--- config.mk ---
export PLATFORM = asap7
export DESIGN_NAME = l1_ahb_mtx_in_stg
export DESIGN_NICKNAME = d
export VERILOG_FILES = /design/src/rtl/l1_ahb_mtx_in_stg.sv
export SDC_FILE = /design/constraint.sdc
export NUM_CORES = 1
export LEC_CHECK = 0
export ABC_AREA = 1
export BUFFER_PORTS_ARGS = -buffer_cell BUFx2_ASAP7_75t_R
export CAP_MARGIN = 10
export CORE_ASPECT_RATIO = 1.25
export CORE_MARGIN = 1
export CORE_UTILIZATION = 58
export CORNER = BC
export CTS_CLUSTER_DIAMETER = 15
export DETAILED_ROUTE_END_ITERATION = 7
export PLACE_DENSITY = 0.95
export SYNTH_ARGS = -nofsm -noshare
export SYNTH_HDL_FRONTEND = slang
export SYNTH_SLANG_ARGS = --single-unit
--- constraint.sdc ---
# times in ps, capacitances in fF
create_clock -name HCLK -period 310 [get_ports HCLK]
set_clock_uncertainty 15 [all_clocks]
set_input_delay 15.5 -clock HCLK [delete_from_list [all_inputs] [get_ports HCLK]]
set_output_delay 15.5 -clock HCLK [all_outputs]
set_load 0.5 [all_outputs]
--- src/rtl/l1_ahb_mtx_in_stg.sv ---
// -----------------------------------------------------------------------------
// l1_ahb_mtx_in_stg
// Input stage for one master port of the L1 AHB bus matrix. Decodes each
// address phase to output 0 or output 1, captures and holds the address phase
// when the target output has not granted this port (stalling the master via
// HREADYOUTS), and tracks which output owns the data phase so that output's
// ready/response is returned to the master.
//
// Optional feature macro: L1_AHB_MTX_IN_STG_DEFSLV_EN
//   defined   : decode miss answers with a two-cycle AHB ERROR (ERR1, ERR2)
//   undefined : decode miss completes OKAY with zero wait states
//
// Ports:
//   HCLK, HRESET          clock, synchronous active-high reset
//   HSELS..HMASTLOCKS     master address phase
//   HREADYS               master-side HREADY (HREADYOUTS looped back)
//   HREADYOUTS, HRESPS    ready / response to the master
//   HADDRI..HMASTLOCKI    address phase to the output stages (held or live)
//   sel_m0, sel_m1        request to output 0 / 1
//   active_m0, active_m1  output 0 / 1 currently grants this port
//   hready_m0, hready_m1  output 0 / 1 HREADYM
//   readyout_m0/_m1       data-phase HREADYOUT from output 0 / 1
//   resp_m0/_m1           data-phase HRESP from output 0 / 1
// -----------------------------------------------------------------------------
module l1_ahb_mtx_in_stg #(
   parameter int                ADDR_W  = 32,
   parameter logic [ADDR_W-1:0] M0_BASE = 32'h0000_0000,
   parameter logic [ADDR_W-1:0] M0_MASK = 32'hE000_0000,
   parameter logic [ADDR_W-1:0] M1_BASE = 32'h2000_0000,
   parameter logic [ADDR_W-1:0] M1_MASK = 32'hE000_0000
) (
   input  logic              HCLK,
   input  logic              HRESET,
   input  logic              HSELS,
   input  logic [ADDR_W-1:0] HADDRS,
   input  logic [1:0]        HTRANSS,
   input  logic              HWRITES,
   input  logic [2:0]        HSIZES,
   input  logic [2:0]        HBURSTS,
   input  logic [3:0]        HPROTS,
   input  logic              HMASTLOCKS,
   input  logic              HREADYS,
   output logic              HREADYOUTS,
   output logic              HRESPS,
   output logic [ADDR_W-1:0] HADDRI,
   output logic [1:0]        HTRANSI,
   output logic              HWRITEI,
   output logic [2:0]        HSIZEI,
   output logic [2:0]        HBURSTI,
   output logic [3:0]        HPROTI,
   output logic              HMASTLOCKI,
   output logic              sel_m0,
   output logic              sel_m1,
   input  logic              active_m0,
   input  logic              active_m1,
   input  logic              hready_m0,
   input  logic              hready_m1,
   input  logic              readyout_m0,
   input  logic              readyout_m1,
   input  logic              resp_m0,
   input  logic              resp_m1
);

   typedef enum logic [2:0] {
      ST_IDLE,
      ST_PEND,
      ST_DATA,
      ST_DATA_PEND
`ifdef L1_AHB_MTX_IN_STG_DEFSLV_EN
      ,
      ST_ERR1,
      ST_ERR2
`endif
   } state_t;

   typedef enum logic [1:0] {
      DS_NONE,
      DS_M0,
      DS_M1,
      DS_MISS
   } dsel_t;

   state_t            state_reg;
   state_t            state_next;
   logic              pend_reg;
   logic              pend_next;
   dsel_t             dsel_reg;
   dsel_t             dsel_next;

   // Held copy of the address phase
   logic [ADDR_W-1:0] held_addr_reg;
   logic [1:0]        held_trans_reg;
   logic              held_write_reg;
   logic [2:0]        held_size_reg;
   logic [2:0]        held_burst_reg;
   logic [3:0]        held_prot_reg;
   logic              held_lock_reg;

   logic [1:0]        hit;
   logic [1:0]        tgt_oh;
   logic [1:0]        active_v;
   logic [1:0]        hready_v;
   logic              tgt_go;
   logic              valid_live;
   logic              req;
   logic              acc_live;
   logic              acc_held;
   logic              load;
   logic              miss_live;
   logic              dphase_done;
   logic              owner_ready;
   logic              owner_resp;

   // Address phase presented downstream: the held copy while pending, else live
   assign HADDRI     = pend_reg ? held_addr_reg  : HADDRS;
   assign HTRANSI    = pend_reg ? held_trans_reg : HTRANSS;
   assign HWRITEI    = pend_reg ? held_write_reg : HWRITES;
   assign HSIZEI     = pend_reg ? held_size_reg  : HSIZES;
   assign HBURSTI    = pend_reg ? held_burst_reg : HBURSTS;
   assign HPROTI     = pend_reg ? held_prot_reg  : HPROTS;
   assign HMASTLOCKI = pend_reg ? held_lock_reg  : HMASTLOCKS;

   assign active_v = {active_m1, active_m0};
   assign hready_v = {hready_m1, hready_m0};

   // Region decode on the muxed address
   genvar gi;
   for (gi = 0; gi < 2; gi++) begin : g_dec
      localparam logic [ADDR_W-1:0] BASE = (gi == 0) ? M0_BASE : M1_BASE;
      localparam logic [ADDR_W-1:0] MASK = (gi == 0) ? M0_MASK : M1_MASK;
      assign hit[gi] = (HADDRI & MASK) == BASE;
   end

   // Output 0 wins when both regions match
   assign tgt_oh[0] = hit[0];
   assign tgt_oh[1] = ~hit[0] & hit[1];
   assign tgt_go    = |(tgt_oh & active_v & hready_v);

   // A live transfer cannot coexist with a pending one; gating on pend keeps a
   // stray HREADYS from overwriting the held phase.
   assign valid_live = HSELS & HREADYS & HTRANSS[1] & ~pend_reg;
   assign req        = (pend_reg | valid_live) & HTRANSI[1];
   assign sel_m0     = req & tgt_oh[0];
   assign sel_m1     = req & tgt_oh[1];

   assign acc_live  = valid_live & tgt_go;
   assign load      = valid_live & (|tgt_oh) & ~tgt_go;
   assign miss_live = valid_live & ~(|tgt_oh);
   assign acc_held  = pend_reg & tgt_go;

   always_comb begin
      owner_ready = 1'b1;
      owner_resp  = 1'b0;
      case (dsel_reg)
         DS_M0: begin
            owner_ready = readyout_m0;
            owner_resp  = resp_m0;
         end
         DS_M1: begin
            owner_ready = readyout_m1;
            owner_resp  = resp_m1;
         end
         default: begin
            owner_ready = 1'b1;
            owner_resp  = 1'b0;
         end
      endcase
   end

   // A miss data phase (OKAY build) finishes in its single cycle
   assign dphase_done = (dsel_reg != DS_NONE) & owner_ready;

   // Next pend / data-phase owner. An accepted address always wins over the
   // completion of the previous data phase, so a simultaneous pend clear and
   // completion hands ownership straight to the new target.
   always_comb begin
      pend_next = pend_reg;
      dsel_next = dsel_reg;
      if (acc_live || acc_held) begin
         dsel_next = tgt_oh[0] ? DS_M0 : DS_M1;
      end else if (miss_live) begin
`ifdef L1_AHB_MTX_IN_STG_DEFSLV_EN
         dsel_next = DS_NONE;
`else
         dsel_next = DS_MISS;
`endif
      end else if (dphase_done) begin
         dsel_next = DS_NONE;
      end
      if (load) begin
         pend_next = 1'b1;
      end else if (acc_held) begin
         pend_next = 1'b0;
      end
      if (pend_next && dsel_next != DS_NONE) begin
         state_next = ST_DATA_PEND;
      end else if (pend_next) begin
         state_next = ST_PEND;
      end else if (dsel_next != DS_NONE) begin
         state_next = ST_DATA;
      end else begin
         state_next = ST_IDLE;
      end
   end

   always_ff @(posedge HCLK) begin
      if (HRESET) begin
         state_reg <= ST_IDLE;
         pend_reg  <= 1'b0;
         dsel_reg  <= DS_NONE;
      end else begin
         pend_reg <= pend_next;
         dsel_reg <= dsel_next;
`ifdef L1_AHB_MTX_IN_STG_DEFSLV_EN
         if (miss_live) begin
            state_reg <= ST_ERR1;
         end else if (state_reg == ST_ERR1) begin
            state_reg <= ST_ERR2;
         end else begin
            state_reg <= state_next;
         end
`else
         state_reg <= state_next;
`endif
      end
   end

   always_ff @(posedge HCLK) begin
      if (HRESET) begin
         held_addr_reg  <= '0;
         held_trans_reg <= '0;
         held_write_reg <= 1'b0;
         held_size_reg  <= '0;
         held_burst_reg <= '0;
         held_prot_reg  <= '0;
         held_lock_reg  <= 1'b0;
      end else if (load) begin
         held_addr_reg  <= HADDRS;
         held_trans_reg <= HTRANSS;
         held_write_reg <= HWRITES;
         held_size_reg  <= HSIZES;
         held_burst_reg <= HBURSTS;
         held_prot_reg  <= HPROTS;
         held_lock_reg  <= HMASTLOCKS;
      end
   end

   // Master-facing ready/response
   always_comb begin
      HREADYOUTS = 1'b1;
      HRESPS     = 1'b0;
      case (state_reg)
         ST_IDLE: begin
            HREADYOUTS = 1'b1;
            HRESPS     = 1'b0;
         end
         ST_PEND, ST_DATA_PEND: begin
            HREADYOUTS = 1'b0;
            HRESPS     = 1'b0;
         end
         ST_DATA: begin
            HREADYOUTS = owner_ready;
            HRESPS     = owner_resp;
         end
`ifdef L1_AHB_MTX_IN_STG_DEFSLV_EN
         ST_ERR1: begin
            HREADYOUTS = 1'b0;
            HRESPS     = 1'b1;
         end
         ST_ERR2: begin
            HREADYOUTS = 1'b1;
            HRESPS     = 1'b1;
         end
`endif
         default: begin
            HREADYOUTS = 1'b1;
            HRESPS     = 1'b0;
         end
      endcase
   end

endmodule

# ---- Yosys cells after proc, flatten, opt, wreduce, memory -nomap -nowiden
# Index checks and enable logic that the tools add are counted.
dict set report word_totals {
  register_bits 52
  elab_cells 66
  inputBits 58
}
dict set report op_classes {
  reduce_logical 9
  n_eq_ne 6
  muxes 20
  bitwise_logic 20
}
# cell count
set ops {}
lappend ops {{$logic_not A32 Y1} 1}
lappend ops {{$mux W32} 1}
lappend ops {{$mux W2} 8}
lappend ops {{$and A1 B1 Y1} 13}
lappend ops {{$eq A3 B1 Y1 const B} 2}
lappend ops {{$eq A3 B2 Y1 const B} 2}
lappend ops {{$mux W3} 2}
lappend ops {{$pmux W1 S2} 3}
lappend ops {{$reduce_or A2 Y1} 3}
lappend ops {{$mux W1} 5}
lappend ops {{$and A2 B2 Y2} 2}
lappend ops {{$mux W4} 1}
lappend ops {{$not A1 Y1} 4}
lappend ops {{$reduce_bool A2 Y1} 2}
lappend ops {{$reduce_or A3 Y1} 1}
lappend ops {{$eq A2 B1 Y1 const B} 1}
lappend ops {{$eq A2 B2 Y1 const B} 1}
lappend ops {{$logic_and A1 B1 Y1} 1}
lappend ops {{$logic_or A1 B1 Y1} 1}
lappend ops {{$or A1 B1 Y1} 1}

# ---- Depth between registers and ports, before layout
# Gate-level depths: netlist of run 1.
dict set report depth {
  word_depth 14
  ltp_mapped 11
}

# ---- Least setup slack after synthesis of run 1
# Ideal clock, no wire load.
dict set report synth_timing {
  path_type {reg2reg}
  startpoint {reg pend_reg}
  endpoint {reg held_addr_reg[0]}
  setup_time_ps 13.9
  slack_ps 95.5
  path_stages_with_launch 11
  period_less_slack_ps 214.5
  arrival_ps 185.6
  path_buffers 3
  cell_sequence {DFFHQNx1 -> BUFx6f -> AND2x2 -> NOR2x1 -> NAND2x2 -> NOR2x1 -> INVx2 -> BUFx6f -> BUFx4f -> OAI21x1 -> AOI21x1}
}
dict set report synth_via {
  elab_chain_cells 9
  word_cells_on_any_way 14
  cone_classes {eq/ne (1); mux (1); bitwise (9); reduce/logical (3)}
}
# item line_no
set synth_rtl {}
lappend synth_rtl {{start, declared} 85} ;# logic pend_reg;
lappend synth_rtl {{start signal, assigned} 212} ;# pend_reg <= pend_next;
lappend synth_rtl {{$mux W32} 115} ;# assign HADDRI = pend_reg ? held_addr_reg : HADDRS;
lappend synth_rtl {{$logic_not A32 Y1} 131} ;# assign hit[gi] = (HADDRI & MASK) == BASE;
lappend synth_rtl {{$not A1 Y1} 136} ;# assign tgt_oh[1] = ~hit[0] & hit[1];
lappend synth_rtl {{$and A1 B1 Y1} 136}
lappend synth_rtl {{$and A2 B2 Y2 (2 in series)} 137} ;# assign tgt_go = |(tgt_oh & active_v & hready_v);
lappend synth_rtl {{$reduce_or A2 Y1} 137}
lappend synth_rtl {{$not A1 Y1} 147} ;# assign load = valid_live & (|tgt_oh) & ~tgt_go;
lappend synth_rtl {{$and A1 B1 Y1 (*)} 147}
lappend synth_rtl {{end signal, assigned} 230} ;# held_addr_reg <= '0;
lappend synth_rtl {{end signal, assigned} 238} ;# held_addr_reg <= HADDRS;
lappend synth_rtl {{end, declared} 91} ;# logic [ADDR_W-1:0] held_addr_reg;
# Every way passes the cells marked *; elsewhere a longest branch is shown, timed or not.
# A chain may end at the register's enable or synchronous reset.

# ---- Final worst setup path of run 1
dict set report layout_timing {
  startpoint {reg pend_reg}
  endpoint {out HADDRI[12]}
}
dict set report layout_via {
  elab_chain_cells 1
}
# item line_no
set layout_rtl {}
lappend layout_rtl {{$mux W32} 115}
lappend layout_rtl {{end, declared} 45} ;# output logic [ADDR_W-1:0] HADDRI,
# Every way passes these cells.

==> summary.md, run 1 <==
| Metric | Value |
|---|---|
| Category of the critical setup timing path | register to output port |
| Power density over the cells | 7730 nW/um^2 |
| Layout Area Growth over Synthesis | 32.4% |
| Yosys top cell area share | 0.290 |
| CTS Sinks | 50 |
| DR vias | about 4500 |
| Most area-hungry cell type in the Yosys netlist | DFFHQNx1_ASAP7_75t_R |
| Count of port buffers added during placement | roughly 110 |
| GRT Residual Overflow | 0 |
| Switching portion of total power | 0.280 |
| Share of post-route cells with drive strength above 1 | 0.387 |
| Netlist area before placement | around 50 sq um |
| Die Area | around 130 sq um |
| Global placer's final weighted congestion | just over 0.5 |
| Library cell with the highest instance count after synthesis | INVx1_ASAP7_75t_R |
| Gr usage total | 0.116 |
| Clock slew at the register clock pins of the worst setup and hold paths | roughly 34 ps |
| Transition at the pin with the smallest max-transition slack | approximately 180 ps |
| Layout Nets | approximately 710 |
| Seq cells post-synth | 50 |
| Fraction of synthesis flops using an asynchronous set or reset pin | 0 |
| Wire length on M4 | 97 um |
| Startpoint of the worst setup timing path | pend_reg |
| Startpoint of the worst register-to-register path | pend_reg |
| Sum of negative setup slack | 0 ps |
| Leak pwr | approximately 0.037 uW |
| Mapped Cells | approximately 450 |
| Clock buffer count from CTS | 5 |
| Part of the total power dissipated in sequential elements | 0.490 |
| Maximum number of pins on one net before global-route repair | 70 |
| Count of inserted antenna diode cells | 0 |
| Maximum single-stage delay on the critical path | between 60 and 70 ps |
| Post-route ant nets | 0 |
| Overall die width | approximately 10 um |
| Clock insertion delay at the later pin of the skew report | around 43 ps |
| Remaining max-slew budget at the tightest pin | 0.431 |
| I/O pin total | ~110 |
| Top metal layer carrying routed signals | M5 |
| Class of the worst hold path | primary input to register |
| Sequence of cells on the critical path | BUFx3 -> NOR2x1 -> AO21x1 -> BUFx2 |
| Cell at the root of the clock tree | BUFx2_ASAP7_75t_R |
| Combined flip-flop and latch cell area | between 10 and 15 sq um |
| Wire length after detailed routing | between 1000 and 1500 um |
| Startpoint type of the worst setup path | register |
| Highest attainable clock frequency | 3.37 GHz |
| Cell area after placement | slightly below 60 sq um |
| Final-layout fill cell count | between 300 and 400 |
| Maxcap violations | 0 |
| Biggest fanout along the worst timing path | 69 |
| Time the worst path needs with I/O delays and setup | 297 ps |
| Combined area of the multi-input logic cells | approximately 27 sq um |
| Unrepaired setup endpoints after global routing | no |
| Post-route clock period utilization | 0.957 |
| Number of flip-flops under the largest register name | 32 |
| Fin. Hold Viols | 0 |
| Synth top area cells | DFFHQNx1_ASAP7_75t_R, OAI21x1_ASAP7_75t_R, AOI21x1_ASAP7_75t_R |
| Highest ir drop seen on vdd | around 3.4 mV |
| Number of buffers inserted to repair setup after CTS | 0 |
| M3 WL | just over 600 um |
| # rows | 38 |
| Post-synthesis net count | 511 |
| Half-perimeter wire length after placement | between 700 and 800 um |
| Remaining design rule violation count | 0 |
| Final hold slack | ~2.1 ps |
| Setup-failing EPs final | 0 |
| Synth Warn # | 1 |
| # resized after CTS | 0 |
| Relative contribution of combinational cells to total power | 0.247 |
| Final design instance area without fill | ~66 sq um |
| Worst EP required | between 200 and 300 ps |
| Overall power consumption | 513 uW |
| Max-slew violations | 0 |
| DR WL/cell | about 1.6 um |
| Internal | roughly 370 uW |
| Critical path buffer and inverter count | 2 |
| Initial drt markers | 121 |
| Number of global-route vias before repair | 4522 |
| CTS tree | built |
| Arr. time, crit path | ~270 ps |
| Launch instance of the worst min-delay path | readyout_m0 |
| Sum of routed wire segments on M2 | between 300 and 400 um |
| Number of distinct library cell variants in the gate-level netlist after synthesis | 26 |
| Number of H-tree levels | 2 |
| Dominant register cell in the synthesized netlist | DFFHQNx1_ASAP7_75t_R |
| Clk pwr share | 0.263 |
| Number of search-and-repair iterations in the first detailed-routing pass | 4 |
| Core region area | about 85 sq um |
| Net switching power of the design | 144 uW |
| Initial Util | 0.592 |
| Via density | slightly above 6 |
| Die height | 12.4 um |
| Category of the worst setup path capture point | output port |
| Top delay family on crit path | buffers and inverters |
| Largest buffer count on any clock path | 2 |
| Wire length of the first global-routing pass | slightly below 2000 um |
| Share of the yosys chip area belonging to registers | 0.290 |
| Per-instance average area after synthesis | around 0.11 sq um |
| Slowest library cell on the worst path | DFFHQNx2_ASAP7_75t_R |
| Result of the run | finished, final reports clean |
| Top cells by count, synth | INVx1_ASAP7_75t_R, NOR2x1_ASAP7_75t_R, DFFHQNx1_ASAP7_75t_R |
## routing by layer
| layer | up-vias | track usage |
|---|---|---|
| M7 | - | 0 |
| M6 | 0 | 0 |
| M5 | 0 | 0.0372 |
| M4 | 64 | 0.0292 |
| M3 | 253 | 0.268 |
| M2 | 2294 | 0.226 |
| M1 | 1853 | - |
## final timing paths
check,to,slack (ps),depth (start not counted)
max,HADDRI[12],13,4
min,state_reg[1],2,6
max reg2reg,held_addr_reg[19],24,10
min reg2reg,held_trans_reg[1],25,1
## power by group through the flow
stage | clock, uW | sequential [uW] | combinational [uW]
floorplan | 0 | 260 | 64.2
global placement | 0 | 261 | 99.1
detailed placement | 0 | 261 | 100
CTS | 136 | 251 | 125
global route | 143 | 252 | 133
finish | 135 | 251 | 127
## cell usage in the layout (no fill, tap or decap), drive strengths merged
| cell type | instances |
|---|---|
| NOR3 | 2 |
| DFFHQN | 50 |
| NAND3 | 2 |
| AOI211 | 1 |
| AND3 | 8 |
| OA211 | 2 |
| AOI21 | 45 |
| OR2 | 1 |
| BUF | 235 |
| NAND2 | 9 |
| INV | 102 |
| OA21 | 1 |
| NOR2 | 55 |
| AO21 | 44 |
| OAI21 | 48 |
| OR4 | 43 |
| AND2 | 3 |
## final cells by class
type | instances | share of cell area
Multi-Input combinational cell | 264 | 0.413
Timing Repair Buffer | 227 | 0.254
Sequential cell | 50 | 0.220
Inverter | 102 | 0.0680
Tap cell | 76 | 0.0334
Clock buffer | 8 | 0.0118
## worst register-to-register path, stage delays in order (launching register included)
cell and delay [ps]:
DFFHQNx2_ASAP7_75t_R 68, BUFx3_ASAP7_75t_R 39, NAND2x1_ASAP7_75t_R 18, OAI21x1_ASAP7_75t_R 16
NOR2x2_ASAP7_75t_R 14, NAND3x1_ASAP7_75t_R 12, NAND2x2_ASAP7_75t_R 12, BUFx3_ASAP7_75t_R 34
OAI21x1_ASAP7_75t_R 23, AOI21x1_ASAP7_75t_R 10, BUFx2_ASAP7_75t_R 17
## what timing repair did
item                                   in CTS  in global routing
endpoints found under the hold margin      43                  1
setup endpoints to repair                   0                  0
hold buffers                              108                  1
## stage by stage
step,utilization,setup WS (ps),cells
floorplan,-,95.5,453
global placement,0.681,45.9,610
detailed placement,0.681,41.0,610
CTS,0.783,25.3,726
global route,0.784,8.72,727
finish,0.784,13.3,727
## cell families after synthesis
family / count (synthesis) / synth area share
simple gates: 123 / 0.244
buf+inv: 139 / 0.163
compound gates: 141 / 0.303
flops: 50 / 0.290
(Power assumes the default switching activity.)
==> run 2, diff against run 1 <==
- CORE_ASPECT_RATIO: 1.25 -> 0.8
==> run 2 against run 1 <==
  * Utilization is 0.29 points lower
  * Highest routed layer unchanged
  * Worst hold slack worse by 0.71 ps
  * Power up 0.13%
  * Global-route usage fell by 0.46 points
  * Largest power group unchanged
==> summary.md, run 2 (synthesis results as in run 1) <==
| Metric | Value |
|---|---|
| Overall power consumption | approximately 510 uW |
| Number of flip-flops under the largest register name | 32 |
| Wire length of the first global-routing pass | 1930 um |
| DR WL/cell | 1.64 um |
| # rows | 30 |
| Maximum single-stage delay on the critical path | 74 ps |
| Remaining max-slew budget at the tightest pin | 0.519 |
| Via density | 6.49 |
| Category of the critical setup timing path | register to output port |
| DR vias | around 4600 |
| Setup-failing EPs final | 0 |
| Count of inserted antenna diode cells | 0 |
| Maximum number of pins on one net before global-route repair | 67 |
| Sequence of cells on the critical path | BUFx4 -> NOR2x1 -> AO21x1 -> BUFx2 |
| Top delay family on crit path | flip-flops |
| GRT Residual Overflow | 0 |
| Unrepaired setup endpoints after global routing | no |
| Post-route ant nets | 0 |
| Clock insertion delay at the later pin of the skew report | roughly 43 ps |
| Launch instance of the worst min-delay path | HSIZES[1] |
| R2R cell count | 10 |
| Class of the worst hold path | primary input to register |
| Highest-count cells in the layout ignoring fill and taps | BUFx2_ASAP7_75t_R, INVx1_ASAP7_75t_R, NOR2x1_ASAP7_75t_R |
| Die height | a little over 10 um |
| Category of the worst setup path capture point | output port |
| Destination of the worst register-to-register timing path | held_addr_reg[15] |
| Result of the run | finished, final reports clean |
| Half-perimeter wire length after placement | ~760 um |
| Cell Count, Final, Fillers Out | 704 |
| Biggest fanout along the worst timing path | 66 |
| Number of search-and-repair iterations in the first detailed-routing pass | 4 |
| Clock slew at the register clock pins of the worst setup and hold paths | approximately 36 ps |
| Post-route clock period utilization | 0.981 |
| Critical path buffer and inverter count | 2 |
| Startpoint of the worst setup timing path | pend_reg |
| Placement Setup Slack | 36.7 ps |
| Register-to-register path setup slack | 12 ps |
| Share of post-route cells with drive strength above 1 | 0.380 |
| Highest ir drop seen on vdd | around 3.2 mV |
| Initial drt markers | roughly 120 |
| Worst setup path end | HADDRI[5] |
| Number of global-route vias before repair | 4581 |
| Time the worst path needs with I/O delays and setup | 304 ps |
| Global placer's final weighted congestion | approximately 0.52 |
| Die Area | around 130 sq um |
| Most common library cell in the layout ignoring fill and taps | BUFx2_ASAP7_75t_R |
| Number of buffers inserted to repair setup after CTS | 0 |
| Remaining design rule violation count | 0 |
| Gr usage total | 0.112 |
| Leak pwr | between 0.03 and 0.04 uW |
| Arr. time, crit path | 274 ps |
| Slowest library cell on the worst path | DFFHQNx2_ASAP7_75t_R |
| Count of port buffers added during placement | between 100 and 150 |
| Fin. Hold Viols | 0 |
| Cell total after placement | 593 |
| Max-slew violations | 0 |
| Worst EP required | around 280 ps |
| Overall die width | around 12 um |
| Sum of negative setup slack | 0 ps |
| Largest buffer count on any clock path | 2 |
| Number of H-tree levels | 2 |
| Clock buffer count from CTS | 5 |
| CTS Sinks | 50 |
| Setup WS post-layout | 5.75 ps |
| Core region area | 84.0 sq um |
| Transition at the pin with the smallest max-transition slack | around 150 ps |
| Power density over the cells | about 7800 nW/um^2 |
| Startpoint type of the worst setup path | register |
| Maxcap violations | 0 |
| CTS tree | built |
| Levels on crit path | 4 |
| I/O pin total | ~110 |
| Layout Nets | around 700 |
| Layout Area Growth over Synthesis | 30.6% |
| Initial Util | 0.598 |
| Cell at the root of the clock tree | BUFx2_ASAP7_75t_R |
| Wire length after detailed routing | roughly 1200 um |
| Highest attainable clock frequency | around 3.3 GHz |
| Startpoint of the worst register-to-register path | pend_reg |
[run 2: final cells by class]
cell class,count,area (sq um)
multi-input combinational,264,27.4
clock buffer,6,0.598
tap,60,1.75
fill,364,18.4
sequential,50,14.6
inverter,102,4.52
timing repair buffer,220,16.5
clock inverter,2,0.190
[run 2: what timing repair did]
action / CTS / global route
endpoints found under the hold margin: 43 / 0
gates resized for setup: 0 / 1
setup endpoints to repair: 0 / 1
hold buffers: 103 / 0
[run 2: how the worst min path moves through the flow]
stage | slack [ps] | depth (start not counted) | to
floorplan | 8 | 3 | dsel_reg[1]
global placement | 24 | 1 | held_trans_reg[1]
detailed placement | 26 | 1 | held_trans_reg[1]
CTS | 1 | 6 | held_addr_reg[4]
global route | 1 | 6 | held_size_reg[1]
finish | 1 | 6 | held_size_reg[1]
[run 2: per-stage QoR]
step	area (sq um)	util	hold slack, ps
after floorplan	50.2	-	8.36
after global placement	57.3	0.682	24.4
after detailed placement	57.3	0.682	25.7
after CTS	65.6	0.781	1.34
after global routing	65.6	0.781	1.23
final	65.6	0.781	1.41
[run 2: worst register-to-register path, stage by stage, from the launching register on]
cell and delay (ps):
DFFHQNx2_ASAP7_75t_R 75, NAND2x2_ASAP7_75t_R 20, INVx1_ASAP7_75t_R 9, NOR2x1_ASAP7_75t_R 12, NAND2x2_ASAP7_75t_R 17, NOR2x1_ASAP7_75t_R 14, INVx2_ASAP7_75t_R 28, BUFx3_ASAP7_75t_R 39
OR4x1_ASAP7_75t_R 35, AOI21x1_ASAP7_75t_R 10, BUFx2_ASAP7_75t_R 17
[run 2: routing by layer]
| metal | vias to the layer above | GRT usage | routed length, um |
|---|---|---|---|
| M1 | 1839 | - | - |
| M2 | 2394 | 0.232 | 403 |
| M3 | 271 | 0.236 | 587 |
| M4 | 67 | 0.0339 | 108 |
| M5 | 0 | 0.0374 | 58 |
| M6 | 0 | 0 | 0 |
| M7 | - | 0 | 0 |
[run 2: report_power, final]
| part | internal, uW | leakage [uW] | total, uW | switching, uW |
|---|---|---|---|---|
| Clock | 49.7 | 0.000593 | 136 | 86.2 |
| Combinational | 65.7 | 0.0284 | 126 | 60.6 |
| Sequential | 248 | 0.00828 | 252 | 3.61 |
| Total | 364 | 0.0373 | 514 | 150 |
==> run 3, diff against run 2 <==
- SETUP_SLACK_MARGIN: unset -> 15.0
==> run 3 against run 2 <==
  * Non-clock buffer count shrank 2
  * Utilization about the same
  * Sequential power barely moved
  * Design area hardly changed
  * Maximum frequency is 8.0% higher
  * Sequential cell count stayed put
  * Clock power barely moved
  * Largest cell class unchanged
==> summary.md, run 3 (synthesis results as in run 1) <==
| Metric | Value |
|---|---|
| Number of global-route vias before repair | between 4000 and 5000 |
| Global placer's final weighted congestion | 0.522 |
| Layout Nets | 699 |
| Count of inserted antenna diode cells | 0 |
| Biggest fanout along the worst timing path | 18 |
| # rows | 30 |
| Category of the critical setup timing path | register to register |
| CTS tree | built |
| Clock slew at the register clock pins of the worst setup and hold paths | between 30 and 40 ps |
| Top delay family on crit path | buffers and inverters |
| Result of the run | finished, final reports clean |
| Initial Util | 0.598 |
| Most common library cell in the layout ignoring fill and taps | BUFx2_ASAP7_75t_R |
| Power density over the cells | a little under 8000 nW/um^2 |
| Half-perimeter wire length after placement | 764 um |
| Slowest library cell on the worst path | DFFHQNx2_ASAP7_75t_R |
| Number of flip-flops under the largest register name | 32 |
| Worst EP required | approximately 330 ps |
| Largest buffer count on any clock path | 2 |
| Gr usage total | 0.111 |
| DR vias | 4526 |
| Die height | between 10 and 15 um |
| Number of search-and-repair iterations in the first detailed-routing pass | 4 |
| Post-route ant nets | 0 |
| Setup-failing EPs final | 0 |
| Number of H-tree levels | 2 |
| Maximum number of pins on one net before global-route repair | 67 |
| Startpoint type of the worst setup path | register |
| CTS Sinks | 50 |
| GRT Residual Overflow | 0 |
| Critical path buffer and inverter count | 5 |
| Layout Area Growth over Synthesis | 30.6% |
| Remaining design rule violation count | 0 |
| Max-slew violations | 0 |
| Via density | 6.45 |
| I/O pin total | between 100 and 150 |
| Post-route clock period utilization | 0.909 |
| Highest attainable clock frequency | approximately 3.6 GHz |
| Maxcap violations | 0 |
| Cell at the root of the clock tree | BUFx2_ASAP7_75t_R |
| Final-layout fill cell count | 373 |
| Core region area | between 80 and 90 sq um |
| Class of the worst hold path | primary input to register |
| Leak pwr | about 0.037 uW |
| Remaining max-slew budget at the tightest pin | 0.559 |
| Unrepaired setup endpoints after global routing | no |
| Count of port buffers added during placement | approximately 110 |
| Highest-count cells in the layout ignoring fill and taps | BUFx2_ASAP7_75t_R, INVx1_ASAP7_75t_R, NOR2x1_ASAP7_75t_R |
| Initial drt markers | 92 |
| Placement Setup Slack | 36.7 ps |
| Arr. time, crit path | roughly 300 ps |
| Clock buffer count from CTS | 5 |
| Combined flip-flop and latch cell area | roughly 15 sq um |
| Fin. Hold Viols | 0 |
| Category of the worst setup path capture point | register |
| Share of post-route cells with drive strength above 1 | 0.379 |
| Wire length of the first global-routing pass | approximately 1900 um |
| Time the worst path needs with I/O delays and setup | roughly 280 ps |
| Combined area of the multi-input logic cells | about 27 sq um |
| Die Area | approximately 130 sq um |
| Wire length after detailed routing | 1160 um |
| Transition at the pin with the smallest max-transition slack | 141 ps |
| Highest ir drop seen on vdd | between 3 and 4 mV |
| Clock insertion delay at the later pin of the skew report | 43 ps |
| Maximum single-stage delay on the critical path | 51 ps |
| Setup WS post-layout | 28.4 ps |
| DR WL/cell | approximately 1.6 um |
| Sequence of cells on the critical path | BUFx6f -> NAND2x2 -> INVx1 -> NOR2x1 -> NAND2x2 -> NOR2x1 -> INVx2 -> BUFx3 -> OR4x1 -> AOI21x1 -> BUFx2 |
| Sum of negative setup slack | 0 ps |
| Overall die width | ~12 um |
-- run 3: cell types whose count changed in the layout (fill, tap and decap cells not counted) --
cell / previous run / this run
BUFx2_ASAP7_75t_R: 215 / 210
BUFx6f_ASAP7_75t_R: 5 / 6
BUFx3_ASAP7_75t_R: 4 / 6
BUFx4_ASAP7_75t_R: 1 / 0
BUFx4f_ASAP7_75t_R: 0 / 1
-- run 3: path summary, 6_finish.rpt --
| check | slack, ps | end | start | cells past startpoint |
|---|---|---|---|---|
| worst max register to register | 28 | held_addr_reg[19] | pend_reg | 11 |
| worst min-delay path | 1 | dsel_reg[1] | readyout_m1 | 7 |
| worst max-delay path | 28 | held_addr_reg[19] | pend_reg | 11 |
| worst min register to register | 29 | held_trans_reg[1] | held_trans_reg[1] | 1 |
-- run 3: per-stage QoR --
| stage | instances | util | cell area, sq um | total power, uW | hold slack, ps |
|---|---|---|---|---|---|
| floorplan | 453 | - | 50.2 | 324 | 8.36 |
| global placement | 593 | 0.682 | 57.3 | 360 | 24.4 |
| detailed placement | 593 | 0.682 | 57.3 | 361 | 25.7 |
| CTS | 699 | 0.777 | 65.2 | 513 | 1.34 |
| global route | 702 | 0.781 | 65.6 | 527 | 1.23 |
| finish | 702 | 0.781 | 65.6 | 514 | 1.21 |
-- run 3: worst min-delay path: cells and delay by family --
kind / cells / cell delay [ps]
AND/OR/NAND/NOR: 2 / 22
buffers and inverters: 3 / 20
AO/OA/AOI/OAI: 2 / 16
-- run 3: metal layers --
| layer | global-route usage | vias to the layer above | wire length, um |
|---|---|---|---|
| M5 | 0.0358 | 0 | 55 |
| M1 | - | 1835 | - |
| M7 | 0 | - | 0 |
| M2 | 0.232 | 2355 | 400 |
| M3 | 0.235 | 273 | 590 |
| M4 | 0.0339 | 63 | 111 |
| M6 | 0 | 0 | 0 |
-- run 3: timing repair --
item                                    CTS  global route
endpoints found under the setup margin    1            25
setup buffers                             0             3
resized for setup                         1             1
hold endpoints to repair                 43             0
hold buffers                             98             0
-- run 3: report_power, final --
| group | switching [uW] | internal [uW] |
|---|---|---|
| registers | 2.99 | 248 |
| logic | 61.3 | 66.1 |
| clock network | 85.9 | 49.7 |
-- run 3: layout make-up --
| class | instances | area share |
|---|---|---|
| Multi-Input combinational cell | 264 | 0.419 |
| Inverter | 102 | 0.0690 |
| Clock buffer | 6 | 0.00912 |
| Sequential cell | 50 | 0.223 |
| Timing Repair Buffer | 218 | 0.251 |
| Tap cell | 60 | 0.0267 |
| Clock inverter | 2 | 0.00289 |
